$ cat src/rtl/reg_write_pkg.sv
// Shared types and constants for the signal generator register-write master.
package reg_write_pkg;

  typedef enum logic [1:0] {
    StIdle,
    StSetup,
    StStrobe,
    StHold
  } wr_state_t;

  localparam int unsigned REG_ADDR_W      = 3;
  localparam int unsigned REG_DATA_W      = 5;
  localparam int unsigned CMD_W           = REG_ADDR_W + REG_DATA_W;

  localparam int unsigned DEF_SETUP_CYC   = 60;
  localparam int unsigned DEF_STROBE_CYC  = 120;
  localparam int unsigned DEF_HOLD_CYC    = 60;

  // Divide ratio of the generator clock; the phase defaults span >= 1 scaled period.
  localparam int unsigned GEN_CLK_SCALE   = 50;

endpackage

$ cat src/rtl/cmd_fifo.sv
// Synchronous FIFO for write commands; pushes while full and pops while empty are dropped.
module cmd_fifo #(
  parameter int unsigned DEPTH = 4,
  parameter int unsigned WIDTH = 8
) (
  input  logic                       clk,
  input  logic                       rst_n,
  input  logic                       push_i,
  input  logic [WIDTH-1:0]           wdata_i,
  input  logic                       pop_i,
  output logic [WIDTH-1:0]           rdata_o,
  output logic                       full_o,
  output logic                       empty_o,
  output logic [$clog2(DEPTH):0]     count_o
);

  localparam int unsigned PtrW = (DEPTH > 1) ? $clog2(DEPTH) : 1;
  localparam int unsigned CntW = $clog2(DEPTH) + 1;

  logic [WIDTH-1:0] mem_q [DEPTH];
  logic [PtrW-1:0]  wr_ptr_q, wr_ptr_d;
  logic [PtrW-1:0]  rd_ptr_q, rd_ptr_d;
  logic [CntW-1:0]  count_q, count_d;
  logic             do_push, do_pop;

  assign full_o  = (count_q == CntW'(DEPTH));
  assign empty_o = (count_q == '0);
  assign count_o = count_q;
  assign rdata_o = mem_q[rd_ptr_q];

  // Full blocks a push even when a pop frees a slot in the same cycle.
  assign do_push = push_i && !full_o;
  assign do_pop  = pop_i && !empty_o;

  always_comb begin
    wr_ptr_d = wr_ptr_q;
    rd_ptr_d = rd_ptr_q;
    count_d  = count_q;
    if (do_push) wr_ptr_d = wr_ptr_q + PtrW'(1);
    if (do_pop)  rd_ptr_d = rd_ptr_q + PtrW'(1);
    unique case ({do_push, do_pop})
      2'b10:   count_d = count_q + CntW'(1);
      2'b01:   count_d = count_q - CntW'(1);
      default: count_d = count_q;
    endcase
  end

  always_ff @(posedge clk or negedge rst_n) begin
    if (!rst_n) begin
      wr_ptr_q <= '0;
      rd_ptr_q <= '0;
      count_q  <= '0;
    end else begin
      wr_ptr_q <= wr_ptr_d;
      rd_ptr_q <= rd_ptr_d;
      count_q  <= count_d;
    end
  end

  always_ff @(posedge clk) begin
    if (do_push) mem_q[wr_ptr_q] <= wdata_i;
  end

endmodule

$ cat src/rtl/reg_write_master.sv
// Replays buffered register writes as setup/strobe/hold pulses slow enough for the
// generator's divided clock to capture.
module reg_write_master
  import reg_write_pkg::*;
#(
  parameter int unsigned DEPTH      = 4,
  parameter int unsigned CNT_W      = 8,
  parameter int unsigned SETUP_CYC  = DEF_SETUP_CYC,
  parameter int unsigned STROBE_CYC = DEF_STROBE_CYC,
  parameter int unsigned HOLD_CYC   = DEF_HOLD_CYC
) (
  input  logic                    clk,
  input  logic                    rst_n,
  input  logic                    cmd_valid_i,
  output logic                    cmd_ready_o,
  input  logic [REG_ADDR_W-1:0]   cmd_addr_i,
  input  logic [REG_DATA_W-1:0]   cmd_data_i,
  output logic [REG_ADDR_W-1:0]   bus_addr_o,
  output logic [REG_DATA_W-1:0]   bus_data_o,
  output logic                    bus_strobe_o,
  output logic                    busy_o,
  output logic [$clog2(DEPTH):0]  level_o
);

  localparam logic [CNT_W-1:0] SetupLd  = CNT_W'(SETUP_CYC - 1);
  localparam logic [CNT_W-1:0] StrobeLd = CNT_W'(STROBE_CYC - 1);
  localparam logic [CNT_W-1:0] HoldLd   = CNT_W'(HOLD_CYC - 1);

  wr_state_t             state_q, state_d;
  logic [CNT_W-1:0]      cnt_q, cnt_d;
  logic                  strobe_q, strobe_d;
  logic [REG_ADDR_W-1:0] addr_q, addr_d;
  logic [REG_DATA_W-1:0] data_q, data_d;

  logic [CMD_W-1:0]      fifo_rdata;
  logic                  fifo_full, fifo_empty, pop;

  cmd_fifo #(
    .DEPTH (DEPTH),
    .WIDTH (CMD_W)
  ) u_fifo (
    .clk     (clk),
    .rst_n   (rst_n),
    .push_i  (cmd_valid_i),
    .wdata_i ({cmd_addr_i, cmd_data_i}),
    .pop_i   (pop),
    .rdata_o (fifo_rdata),
    .full_o  (fifo_full),
    .empty_o (fifo_empty),
    .count_o (level_o)
  );

  assign cmd_ready_o  = !fifo_full;
  assign busy_o       = !fifo_empty || (state_q != StIdle);
  assign bus_addr_o   = addr_q;
  assign bus_data_o   = data_q;
  assign bus_strobe_o = strobe_q;

  always_comb begin
    state_d  = state_q;
    cnt_d    = cnt_q;
    strobe_d = strobe_q;
    addr_d   = addr_q;
    data_d   = data_q;
    pop      = 1'b0;
    unique case (state_q)
      StIdle: begin
        if (!fifo_empty) begin
          pop     = 1'b1;
          addr_d  = fifo_rdata[CMD_W-1:REG_DATA_W];
          data_d  = fifo_rdata[REG_DATA_W-1:0];
          cnt_d   = SetupLd;
          state_d = StSetup;
        end
      end
      StSetup: begin
        if (cnt_q == '0) begin
          strobe_d = 1'b1;
          cnt_d    = StrobeLd;
          state_d  = StStrobe;
        end else begin
          cnt_d = cnt_q - CNT_W'(1);
        end
      end
      StStrobe: begin
        if (cnt_q == '0) begin
          strobe_d = 1'b0;
          cnt_d    = HoldLd;
          state_d  = StHold;
        end else begin
          cnt_d = cnt_q - CNT_W'(1);
        end
      end
      StHold: begin
        if (cnt_q == '0) begin
          // Chain straight into the next command so back-to-back writes keep a fixed period.
          if (!fifo_empty) begin
            pop     = 1'b1;
            addr_d  = fifo_rdata[CMD_W-1:REG_DATA_W];
            data_d  = fifo_rdata[REG_DATA_W-1:0];
            cnt_d   = SetupLd;
            state_d = StSetup;
          end else begin
            state_d = StIdle;
          end
        end else begin
          cnt_d = cnt_q - CNT_W'(1);
        end
      end
      default: state_d = StIdle;
    endcase
  end

  always_ff @(posedge clk or negedge rst_n) begin
    if (!rst_n) begin
      state_q  <= StIdle;
      cnt_q    <= '0;
      strobe_q <= 1'b0;
      addr_q   <= '0;
      data_q   <= '0;
    end else begin
      state_q  <= state_d;
      cnt_q    <= cnt_d;
      strobe_q <= strobe_d;
      addr_q   <= addr_d;
      data_q   <= data_d;
    end
  end

endmodule

$ cat config.mk
export PLATFORM = asap7
export DESIGN_NAME = reg_write_master
export DESIGN_NICKNAME = d
export VERILOG_FILES = /design/src/rtl/reg_write_pkg.sv /design/src/rtl/cmd_fifo.sv /design/src/rtl/reg_write_master.sv
export SDC_FILE = /design/constraint.sdc
export NUM_CORES = 1
export LEC_CHECK = 0
export BUFFER_PORTS_ARGS = -buffer_cell BUFx2_ASAP7_75t_R
export CAP_MARGIN = 20
export CORE_MARGIN = 0.5
export CORE_UTILIZATION = 65
export CORNER = TC
export CTS_BUF_LIST = BUFx8_ASAP7_75t_R BUFx16f_ASAP7_75t_R
export DETAILED_ROUTE_END_ITERATION = 10
export PLACE_DENSITY_LB_ADDON = 0.08
export SYNTH_ARGS = -nofsm -noshare
export SYNTH_HDL_FRONTEND = slang
export SYNTH_SLANG_ARGS = --single-unit
$ cat constraint.sdc
# times in ps, capacitances in fF
create_clock -name clk -period 385 [get_ports clk]
set_input_delay 19.25 -clock clk [delete_from_list [all_inputs] [get_ports clk]]
set_output_delay 19.25 -clock clk [all_outputs]
set_load 1 [all_outputs]
==> metrics.yaml, run 1 <==
tightest_slew_ps: 148
grt.overflow.total: 0
maxCapViolCount: 0
initial_core_util_pct: 68.1
routedWlPerCell_um: 1.52
synth_area_leaders: "DFFASRHQNx1 23%, DFFHQNx1 22%, AO21x1 6.3%, NOR2x1 5.7%, OA211x2 4.6%"
power.switching_mw: 0.349
reg2reg_to: "u_fifo.mem_q[2][6]$_DFFE_PP_"
critPathCaptureType: "flip-flop"
power_frac_clock_pct: 16.1
dieArea_um2: 83.2
fmax_ghz: 3.18
swShare_pct: 34.9
min_period_over_period_pct: 81.6
required_ps: 431
crit_fanout: 16
slew_violations: 0
drt_first_iter_violations: 36
final-seq-area_um2: 19.2
ir_worst_vdd_mv: 4.51
cts_tree: "done"
port_buffers: 24
ctsRootBufferMaster: "BUFx8"
hpwl_um: 461
ios: 25
grt_pass1_vias: 2461
hold_depth: 3
setup_viol: 0
ctsResizeCount: 0
nets: 371
power_frac_seq_pct: 42.0
synth.distinct_cells: 36
clk_path_buf_depth: 2
slowest_delay_ps: 93
yosysTopAreaCell: "DFFASRHQNx1"
drt-pass1-iter-count: 4
synth_seq_area_share_pct: 44.7
p_leak_nw: 35.5
skew_ps: 2.84
coreArea_um2: 63.0
min_period_ps: 314
final_common_cell: "INVx1"
outcome: "complete, no violations"
clk_latency_ps: 52
cts_sinks: 58
whs_endpoint: "u_fifo.mem_q[1][0]$_DFFE_PP_"
layoutNonFillerInstCount: 423
mostFrequentLayoutCells: "39 x INVx1, 35 x BUFx2, 32 x DFFHQNx1, 31 x AO21x1, 28 x NOR2x1"
post-cts-setup-buffers: 0
grt_setup_unrepaired: "no"
gp_congestion: 0.560
yosysTopAreaCellShare_pct: 23.0
drc_errors: 0
fin_ws_ps: 71.0
synth.ff_latch_count: 58
slew_headroom_pct: 53.8
fillers: 334
hold_path.class: "primary input to flip-flop"
crit_buf_inv: 0
holdWs_ps: 10.4
startpoint_type: "flip-flop"
grt_max_degree: 23
antenna_left: 0
p_int_mw: 0.651
rows: 29
tns_ps: 0
postSynthAreaPerCell_um2: 0.141
share_comb_of_total_power_pct: 41.8
syn2layout_area_growth_pct: 12.3
cpMaxStageDelayCell: "DFFASRHQNx1"
vias: 2704
hold_viol: 0
drive_gt1_share_pct: 32.6
pre_cts_slack_ps: 76.1
worstPathArrival_ps: 360
hp-start: "cmd_data_i[0]"
cp_top_family: "simple AND/OR/NAND/NOR gates"
vias_per_cell: 6.39
dp.cells: 396
path_clk_slew_ps: 14
ff2ff_setup_slack_ps: 71
die_h_um: 9.12
grt_use_total_pct: 10.4
cts-htree-levels: 3
reg2reg_from: "u_fifo.count_o[0]$_DFFE_PN0P_"
multi_input_area_um2: 19.6
synth_area_um2: 42.9
diodes: 0
grt_first_pass_wirelength_mm: 1.09
cellPowerDensity_mw_per_mm2: 20800
numCtsBuffers: 9
yosys_warnings: 1
syn_inst: 304
reg2reg_depth: 5
routed_wl_um: 645
cp_cell_sequence: "NAND2x2 > OA21x2 > AND3x1 > NOR2x1 > AO21x2"
critPathKind: "flip-flop to flip-flop"
fp.dieW_um: 9.12
-- routing by layer --
metal	wire (µm)	part of all wire, %	up-vias	GRT usage [%]
M7	0	0	-	0
M6	0	0	0	0
M5	18	2.8	0	4.40
M4	69	11	22	3.65
M3	310	48	147	18.9
M2	247	38	1438	24.5
M1	-	-	1097	-
-- worst max path at each step --
stage | start | end | slack (ps) | depth (start not counted)
after floorplan | cnt_q[0]$_DFF_PN0_ | u_fifo.count_o[1]$_DFFE_PN0P_ | 123 | 6
after global placement | u_fifo.count_o[0]$_DFFE_PN0P_ | u_fifo.mem_q[1][7]$_DFFE_PP_ | 81 | 4
after detailed placement | u_fifo.count_o[0]$_DFFE_PN0P_ | u_fifo.mem_q[2][7]$_DFFE_PP_ | 76 | 4
after CTS | u_fifo.count_o[0]$_DFFE_PN0P_ | u_fifo.mem_q[2][6]$_DFFE_PP_ | 74 | 5
after global routing | u_fifo.count_o[0]$_DFFE_PN0P_ | u_fifo.mem_q[2][6]$_DFFE_PP_ | 61 | 5
final | u_fifo.count_o[0]$_DFFE_PN0P_ | u_fifo.mem_q[2][6]$_DFFE_PP_ | 71 | 5
-- synth_stat cells (all sizes together) --
master,count
AO21,37
XNOR2,6
DFFASRHQN,26
AND2,12
AOI22,1
AOI211,1
AND3,12
TIEHI,1
OA21,14
OAI21,5
DFFHQN,32
OR3,2
AO221,1
OR2,2
AND4,3
OR5,1
INV,38
OA211,17
XOR2,3
OA31,1
BUF,17
OR4,2
OA22,1
AOI21,15
AO31,1
NAND3,1
NOR2,28
NAND2,22
AO32,2
-- per-stage QoR --
step | area, µm² | total power, mW | util, %
CTS | 48.2 | 1.00 | 76.5
global placement | 45.2 | 0.834 | 71.8
floorplan | 44.0 | 0.819 | -
finish | 48.2 | 1.00 | 76.5
detailed placement | 45.2 | 0.842 | 71.8
global route | 48.2 | 1.04 | 76.5
-- sequential cells by signal, indices dropped and copies added, names as in the netlist --
| register | count |
|---|---|
| bus_data_o | 5 |
| u_fifo.count_o | 3 |
| cnt_q | 8 |
| u_fifo.rd_ptr_q | 2 |
| bus_strobe_o | 1 |
| u_fifo.mem_q | 32 |
| u_fifo.wr_ptr_q | 2 |
| bus_addr_o | 3 |
| state_q | 2 |
-- tightest hold or removal path, delay by kind of cell --
family | cells | cell delay, ps
buf+inv | 2 | 35
compound gates | 1 | 21
-- logic make-up (layout without fill, tap and decap cells) --
kind of cell / after synthesis / in the layout / share of synthesized area, %
xor gates and xnor gates: 9 / 9 / 3.37
buffers and inverters: 55 / 91 / 9.42
DFF: 58 / 58 / 44.7
AOI/OAI and AO/OA: 96 / 96 / 24.2
other: 1 / 26 / 0.102
and+or+nand+nor: 85 / 85 / 18.2
-- power by group through the flow --
stage | sequential, mW | combinational, mW | clock (mW)
2_1_floorplan | 0.397 | 0.422 | 0
3_3_place_gp | 0.424 | 0.410 | 0
3_5_place_dp | 0.426 | 0.416 | 0
4_1_cts | 0.421 | 0.420 | 0.162
5_1_grt | 0.428 | 0.442 | 0.169
6_report | 0.421 | 0.419 | 0.161
-- what timing repair did --
item                                    CTS  global route
hold endpoints to repair                 57             0
hold buffers                             11             0
endpoints found under the setup margin    0             0
-- cell type report --
cell class / instances / area share, %
repair buffers: 37 / 5.66
inverters: 38 / 3.45
multi-input cells: 190 / 40.7
well taps: 58 / 3.51
clock inverters: 6 / 0.817
tie cells: 26 / 2.36
flip-flops and latches: 58 / 39.8
clock buffers: 10 / 3.63
Power figures use the tool's default switching activity.
==> inputs of run 2 (changes only) <==
--- a/config.mk
+++ b/config.mk
@@ -8,7 +8,7 @@
 export BUFFER_PORTS_ARGS = -buffer_cell BUFx2_ASAP7_75t_R
 export CAP_MARGIN = 20
 export CORE_MARGIN = 0.5
-export CORE_UTILIZATION = 65
+export CORE_UTILIZATION = 60
 export CORNER = TC
 export CTS_BUF_LIST = BUFx8_ASAP7_75t_R BUFx16f_ASAP7_75t_R
 export DETAILED_ROUTE_END_ITERATION = 10
==> constraint.sdc (replaced) <==
# times in ps, capacitances in fF
create_clock -name clk -period 310 [get_ports clk]
set_input_delay 15.5 -clock clk [delete_from_list [all_inputs] [get_ports clk]]
set_output_delay 15.5 -clock clk [all_outputs]
set_load 1 [all_outputs]
==> metrics.yaml, run 2 (synthesis results as in run 1) <==
rows: 31  # was 29
utilization_pct: 71.0  # was 76.5%
numCtsBuffers: 9  # unchanged
vias: 2793  # was 2704
outcome: "complete, no violations"  # unchanged
grt.overflow.total: 0  # unchanged
ir_worst_vdd_mv: 6.94  # was 4.51 mV
antenna_left: 0  # unchanged
gp_congestion: 0.601  # was 0.560
dieArea_um2: 89.4  # was 83.2 µm²
path_depth: 5  # unchanged
hold_viol: 0  # unchanged
clk_path_buf_depth: 2  # unchanged
grt_pass1_vias: 2419  # was 2461
fmax_ghz: 3.70  # was 3.18 GHz
cts_tree: "done"  # unchanged
required_ps: 343  # was 431 ps
cp_top_family: "compound AO/OA/AOI/OAI gates"  # was simple AND/OR/NAND/NOR gates
slew_headroom_pct: 60.1  # was 53.8%
coreArea_um2: 70.1  # was 63.0 µm²
syn2layout_area_growth_pct: 15.9  # was 12.3%
hpwl_um: 469  # was 461 µm
maxCapViolCount: 0  # unchanged
grt_setup_unrepaired: "no"  # unchanged
crit_fanout: 9  # was 16
final_common_cell: "INVx1"  # unchanged
drt_first_iter_violations: 57  # was 36
cpMaxStageDelayCell: "DFFASRHQNx1"  # unchanged
post-cts-setup-buffers: 0  # unchanged
p_leak_nw: 37.8  # was 35.5 nW
cts-htree-levels: 3  # unchanged
crit_buf_inv: 0  # unchanged
setup_viol: 0  # unchanged
fp.dieW_um: 9.46  # was 9.12 µm
grt_max_degree: 24  # was 23
critPathKind: "flip-flop to flip-flop"  # unchanged
slowest_delay_ps: 85  # was 93 ps
worstPathArrival_ps: 303  # was 360 ps
grt_use_total_pct: 10.0  # was 10.4%
hold_path.class: "primary input to asynchronous set/reset pin"  # was primary input to flip-flop
tightest_slew_ps: 128  # was 148 ps
routedWlPerCell_um: 1.57  # was 1.52 µm
path_clk_slew_ps: 14  # about the same
drive_gt1_share_pct: 34.6  # was 32.6%
critPathCaptureType: "flip-flop"  # unchanged
largest_register_ffs: 32  # unchanged
tns_ps: 0  # unchanged
initial_core_util_pct: 61.2  # was 68.1%
port_buffers: 24  # unchanged
routed_wl_um: 686  # was 645 µm
vias_per_cell: 6.38  # was 6.39
drc_errors: 0  # unchanged
fillers: 390  # was 334
largest_register: "u_fifo.mem_q"  # unchanged
cp_cell_sequence: "AND2x4 > AO31x2 > AND2x2 > OA211x2 > AOI21x1"  # was NAND2x2 > OA21x2 > AND3x1 > NOR2x1 > AO21x2
grt_first_pass_wirelength_mm: 1.11  # was 1.09 mm
skew_ps: 2.82  # was 2.84 ps
ios: 25  # unchanged
min_period_ps: 270  # was 314 ps
min_period_over_period_pct: 87.2  # was 81.6%
startpoint_type: "flip-flop"  # unchanged
cellPowerDensity_mw_per_mm2: 26400  # was 20800 mW/mm²
nets: 382  # was 371
die_h_um: 9.46  # was 9.12 µm
diodes: 0  # unchanged
mostFrequentLayoutCells: "39 x INVx1, 36 x BUFx2, 32 x DFFHQNx1, 31 x AO21x1, 28 x NOR2x1"  # was 39 x INVx1, 35 x BUFx2, 32 x DFFHQNx1, 31 x AO21x1, 28 x NOR2x1
slew_violations: 0  # unchanged
drt-pass1-iter-count: 3  # was 4
cts_sinks: 58  # unchanged
ctsRootBufferMaster: "BUFx8"  # unchanged
clk_latency_ps: 52  # about the same
reg2reg_depth: 5  # unchanged
[run 2: changes by cell type in the layout (fill, tap and decap cells not counted)]
cell     change
INVx3        -1
BUFx3       +10
BUFx16f      +2
BUFx2        +1
INVx4        -1
[run 2: worst register-to-register path: stages (launching register included)]
cell and delay [ps]:
DFFASRHQNx1 85, AND2x4 38, AO31x2 34, AND2x2 36, OA211x2 45, AOI21x1 13
[run 2: repair_timing]
item                      in CTS  in global routing
resized for setup              0                  0
hold buffers                  12                  0
hold endpoints to repair      57                  0
[run 2: final cells by class]
type,count,area [µm²],area share (%)
tie cells,26,1.14,2.29
inverters,38,1.66,3.34
well taps,62,1.81,3.64
clock inverters,4,0.233,0.469
multi-input cells,190,19.6,39.5
clock buffers,12,2.39,4.81
repair buffers,48,3.67,7.39
flip-flops and latches,58,19.2,38.6
[run 2: stage by stage]
| step | std cells | instance area (µm²) | total power [mW] | hold slack (ps) | setup WS, ps |
|---|---|---|---|---|---|
| after floorplan | 329 | 44.0 | 1.02 | -5.66 | 47.6 |
| after global placement | 410 | 46.2 | 1.07 | 37.0 | 44.4 |
| after detailed placement | 410 | 46.2 | 1.07 | 36.8 | 41.2 |
| after CTS | 438 | 49.7 | 1.31 | 2.93 | 41.7 |
| after global routing | 438 | 49.7 | 1.35 | 3.07 | 34.1 |
| final | 438 | 49.7 | 1.31 | 3.25 | 39.8 |
[run 2: path summary, 6_finish.rpt]
kind                                                from                            to  slack, ps
worst max-delay path              state_q[0]$_DFFE_PN0P_     bus_addr_o[2]$_DFFE_PN0P_         40
worst min-delay path                               rst_n     bus_addr_o[1]$_DFFE_PN0P_          3
worst max register to register    state_q[0]$_DFFE_PN0P_     bus_addr_o[2]$_DFFE_PN0P_         40
worst min register to register  bus_strobe_o$_DFFE_PN0P_      bus_strobe_o$_DFFE_PN0P_         56
max in group asynchronous                          rst_n     bus_data_o[0]$_DFFE_PN0P_        229
min in group clk                           cmd_data_i[2]  u_fifo.mem_q[0][2]$_DFFE_PP_          7
[run 2: per-layer routing]
layer	vias to the layer above	wire length, µm	part of all wire (%)	track usage [%]
M7	-	0	0	0
M6	0	0	0	0
M5	0	16	2.3	3.62
M4	24	61	8.9	3.25
M3	134	306	45	16.7
M2	1516	301	44	26.4
M1	1119	-	-	-
[run 2: power breakdown]
group          internal (mW)  total (mW)  switching [mW]
combinational          0.306       0.561           0.255
clock                  0.156       0.243          0.0872
sequential             0.406       0.508           0.102
==> inputs of run 3 (changes only) <==
--- a/config.mk
+++ b/config.mk
@@ -7,8 +7,9 @@
 export LEC_CHECK = 0
 export BUFFER_PORTS_ARGS = -buffer_cell BUFx2_ASAP7_75t_R
 export CAP_MARGIN = 20
-export CORE_MARGIN = 0.5
-export CORE_UTILIZATION = 60
+export CELL_PAD_IN_SITES_DETAIL_PLACEMENT = 0
+export CELL_PAD_IN_SITES_GLOBAL_PLACEMENT = 2
+export CORE_UTILIZATION = 41
 export CORNER = TC
 export CTS_BUF_LIST = BUFx8_ASAP7_75t_R BUFx16f_ASAP7_75t_R
 export DETAILED_ROUTE_END_ITERATION = 10
==> metrics.yaml, run 3 (synthesis results as in run 1) <==
critPathCaptureType: "primary output"  # was flip-flop
ctsRootBufferMaster: "BUFx8"  # unchanged
slew_violations: 0  # unchanged
cp-startpoint: "u_fifo.count_o[1]$_DFFE_PN0P_"  # was state_q[0]$_DFFE_PN0P_
holdWs_ps: 5.60  # was 3.25 ps
drt-pass1-iter-count: 3  # unchanged
drt_first_iter_violations: 32  # was 57
p_leak_nw: 37.8  # about the same
wl_m4_um: 45  # was 61 µm
fillers: 569  # was 390
setup_viol: 0  # unchanged
slew_headroom_pct: 59.5  # was 60.1%
outcome: "complete, no violations"  # unchanged
antenna_left: 0  # unchanged
utilization_pct: 49.4  # was 71.0%
min_period_ps: 266  # was 270 ps
gp_congestion: 0.520  # was 0.601
skew_ps: 2.68  # was 2.82 ps
required_ps: 295  # was 343 ps
grt.overflow.total: 0  # unchanged
cts_sinks: 58  # unchanged
syn2layout_area_growth_pct: 16.8  # was 15.9%
hold_path.class: "primary input to flip-flop"  # was primary input to asynchronous set/reset pin
dieArea_um2: 150  # was 89.4 µm²
reg2reg_from: "cnt_q[2]$_DFF_PN0_"  # was state_q[0]$_DFFE_PN0P_
critPathKind: "flip-flop to primary output"  # was flip-flop to flip-flop
reg2reg_to: "u_fifo.count_o[1]$_DFFE_PN0P_"  # was bus_addr_o[2]$_DFFE_PN0P_
largest_register_ffs: 32  # unchanged
coreArea_um2: 101  # was 70.1 µm²
routed_wl_um: 760  # was 686 µm
tns_ps: 0  # unchanged
clk_path_buf_depth: 2  # unchanged
hp-start: "cmd_data_i[3]"
clk_latency_ps: 53  # was 52 ps
grt_max_degree: 20  # was 24
drive_gt1_share_pct: 35.0  # was 34.6%
grt_use_total_pct: 6.69  # was 10.0%
cellPowerDensity_mw_per_mm2: 26200  # was 26400 mW/mm²
final_area_um2: 50.1  # was 49.7 µm²
cts_tree: "done"  # unchanged
drc_errors: 0  # unchanged
fp.dieW_um: 12.2  # was 9.46 µm
ir_worst_vdd_mv: 7.29  # was 6.94 mV
numCtsBuffers: 9  # unchanged
nets: 383  # was 382
postPlaceCellArea_um2: 46.7  # was 46.2 µm²
min_period_over_period_pct: 85.9  # was 87.2%
hpwl_um: 518  # was 469 µm
initial_core_util_pct: 42.3  # was 61.2%
hold_depth: 3
grt_first_pass_wirelength_mm: 1.25  # was 1.11 mm
die_h_um: 12.2  # was 9.46 µm
ios: 25  # unchanged
maxCapViolCount: 0  # unchanged
ff2ff_setup_slack_ps: 44  # was 40 ps
routedWlPerCell_um: 1.69  # was 1.57 µm
whs_endpoint: "u_fifo.mem_q[1][3]$_DFFE_PP_"
vias: 2751  # was 2793
tightest_slew_ps: 130  # was 128 ps
port_buffers: 24  # unchanged
wl_m2_um: 353  # was 301 µm
largest_register: "u_fifo.mem_q"  # unchanged
totalPowerFinal_mw: 1.31  # about the same
startpoint_type: "flip-flop"  # unchanged
vias_per_cell: 6.10  # was 6.38
mostFrequentLayoutCells: "38 x INVx1, 36 x BUFx2, 32 x DFFHQNx1, 31 x AO21x1, 28 x NOR2x1"  # was 39 x INVx1, 36 x BUFx2, 32 x DFFHQNx1, 31 x AO21x1, 28 x NOR2x1
cts-htree-levels: 3  # unchanged
hold_viol: 0  # unchanged
grt_pass1_vias: 2536  # was 2419
crit_fanout: 7  # was 9
dp.cells: 423  # was 410
final_common_cell: "INVx1"  # unchanged
rows: 37  # was 31
diodes: 0  # unchanged
reg2reg_depth: 5  # unchanged
fin_ws_ps: 43.7  # was 39.8 ps
worstPathArrival_ps: 251  # was 303 ps
path_clk_slew_ps: 15  # was 14 ps
fmax_ghz: 3.76  # was 3.70 GHz
layoutNonFillerInstCount: 451  # was 438
grt_setup_unrepaired: "no"  # unchanged
pre_cts_slack_ps: 44.6  # was 41.2 ps
wl_m3_um: 344  # was 306 µm
[run 3: cell types whose count changed in the layout (fill, tap and decap cells not counted)]
cell / delta
INVx5: +1
BUFx8: -1
INVx3: +1
INVx1: -1
BUFx3: +1
[run 3: area by class of cell]
class | instances | area [µm²] | area share, %
Timing Repair Buffer | 49 | 3.76 | 7.51
Tap cell | 74 | 2.16 | 4.31
Sequential cell | 58 | 19.2 | 38.3
Inverter | 38 | 1.66 | 3.32
Clock buffer | 11 | 2.22 | 4.42
Multi-Input combinational cell | 190 | 19.6 | 39.2
Clock inverter | 5 | 0.365 | 0.727
Tie cell | 26 | 1.14 | 2.27
[run 3: worst max-delay path by stage]
stage,to,cells after the start
after global placement,bus_data_o[0]$_DFFE_PN0P_,5
after floorplan,u_fifo.count_o[1]$_DFFE_PN0P_,6
final,busy_o,4
after global routing,busy_o,4
after CTS,busy_o,4
after detailed placement,u_fifo.count_o[1]$_DFFE_PN0P_,5
[run 3: critical path, stage by stage (launching register included)]
cell	delay [ps]
DFFASRHQNx1	71
BUFx3	34
AND3x1	38
NAND2x1	29
BUFx2	24
[run 3: power breakdown]
group / internal, mW / switching [mW]
logic: 0.309 / 0.259
clock network: 0.148 / 0.0937
registers: 0.406 / 0.0969
total: 0.862 / 0.450
[run 3: what timing repair did]
action                    CTS  global route
hold buffers               12             0
resized for setup           0             0
hold endpoints to repair   57             0
setup buffers               0             0
[run 3: layer usage]
layer / up-vias / share of wire [%] / global-route usage [%]
M2: 1522 / 46 / 16.0
M6: 0 / 0 / 0
M7: - / 0 / 0
M5: 0 / 2.2 / 1.80
M3: 90 / 45 / 11.9
M1: 1121 / - / -
M4: 18 / 5.9 / 3.34
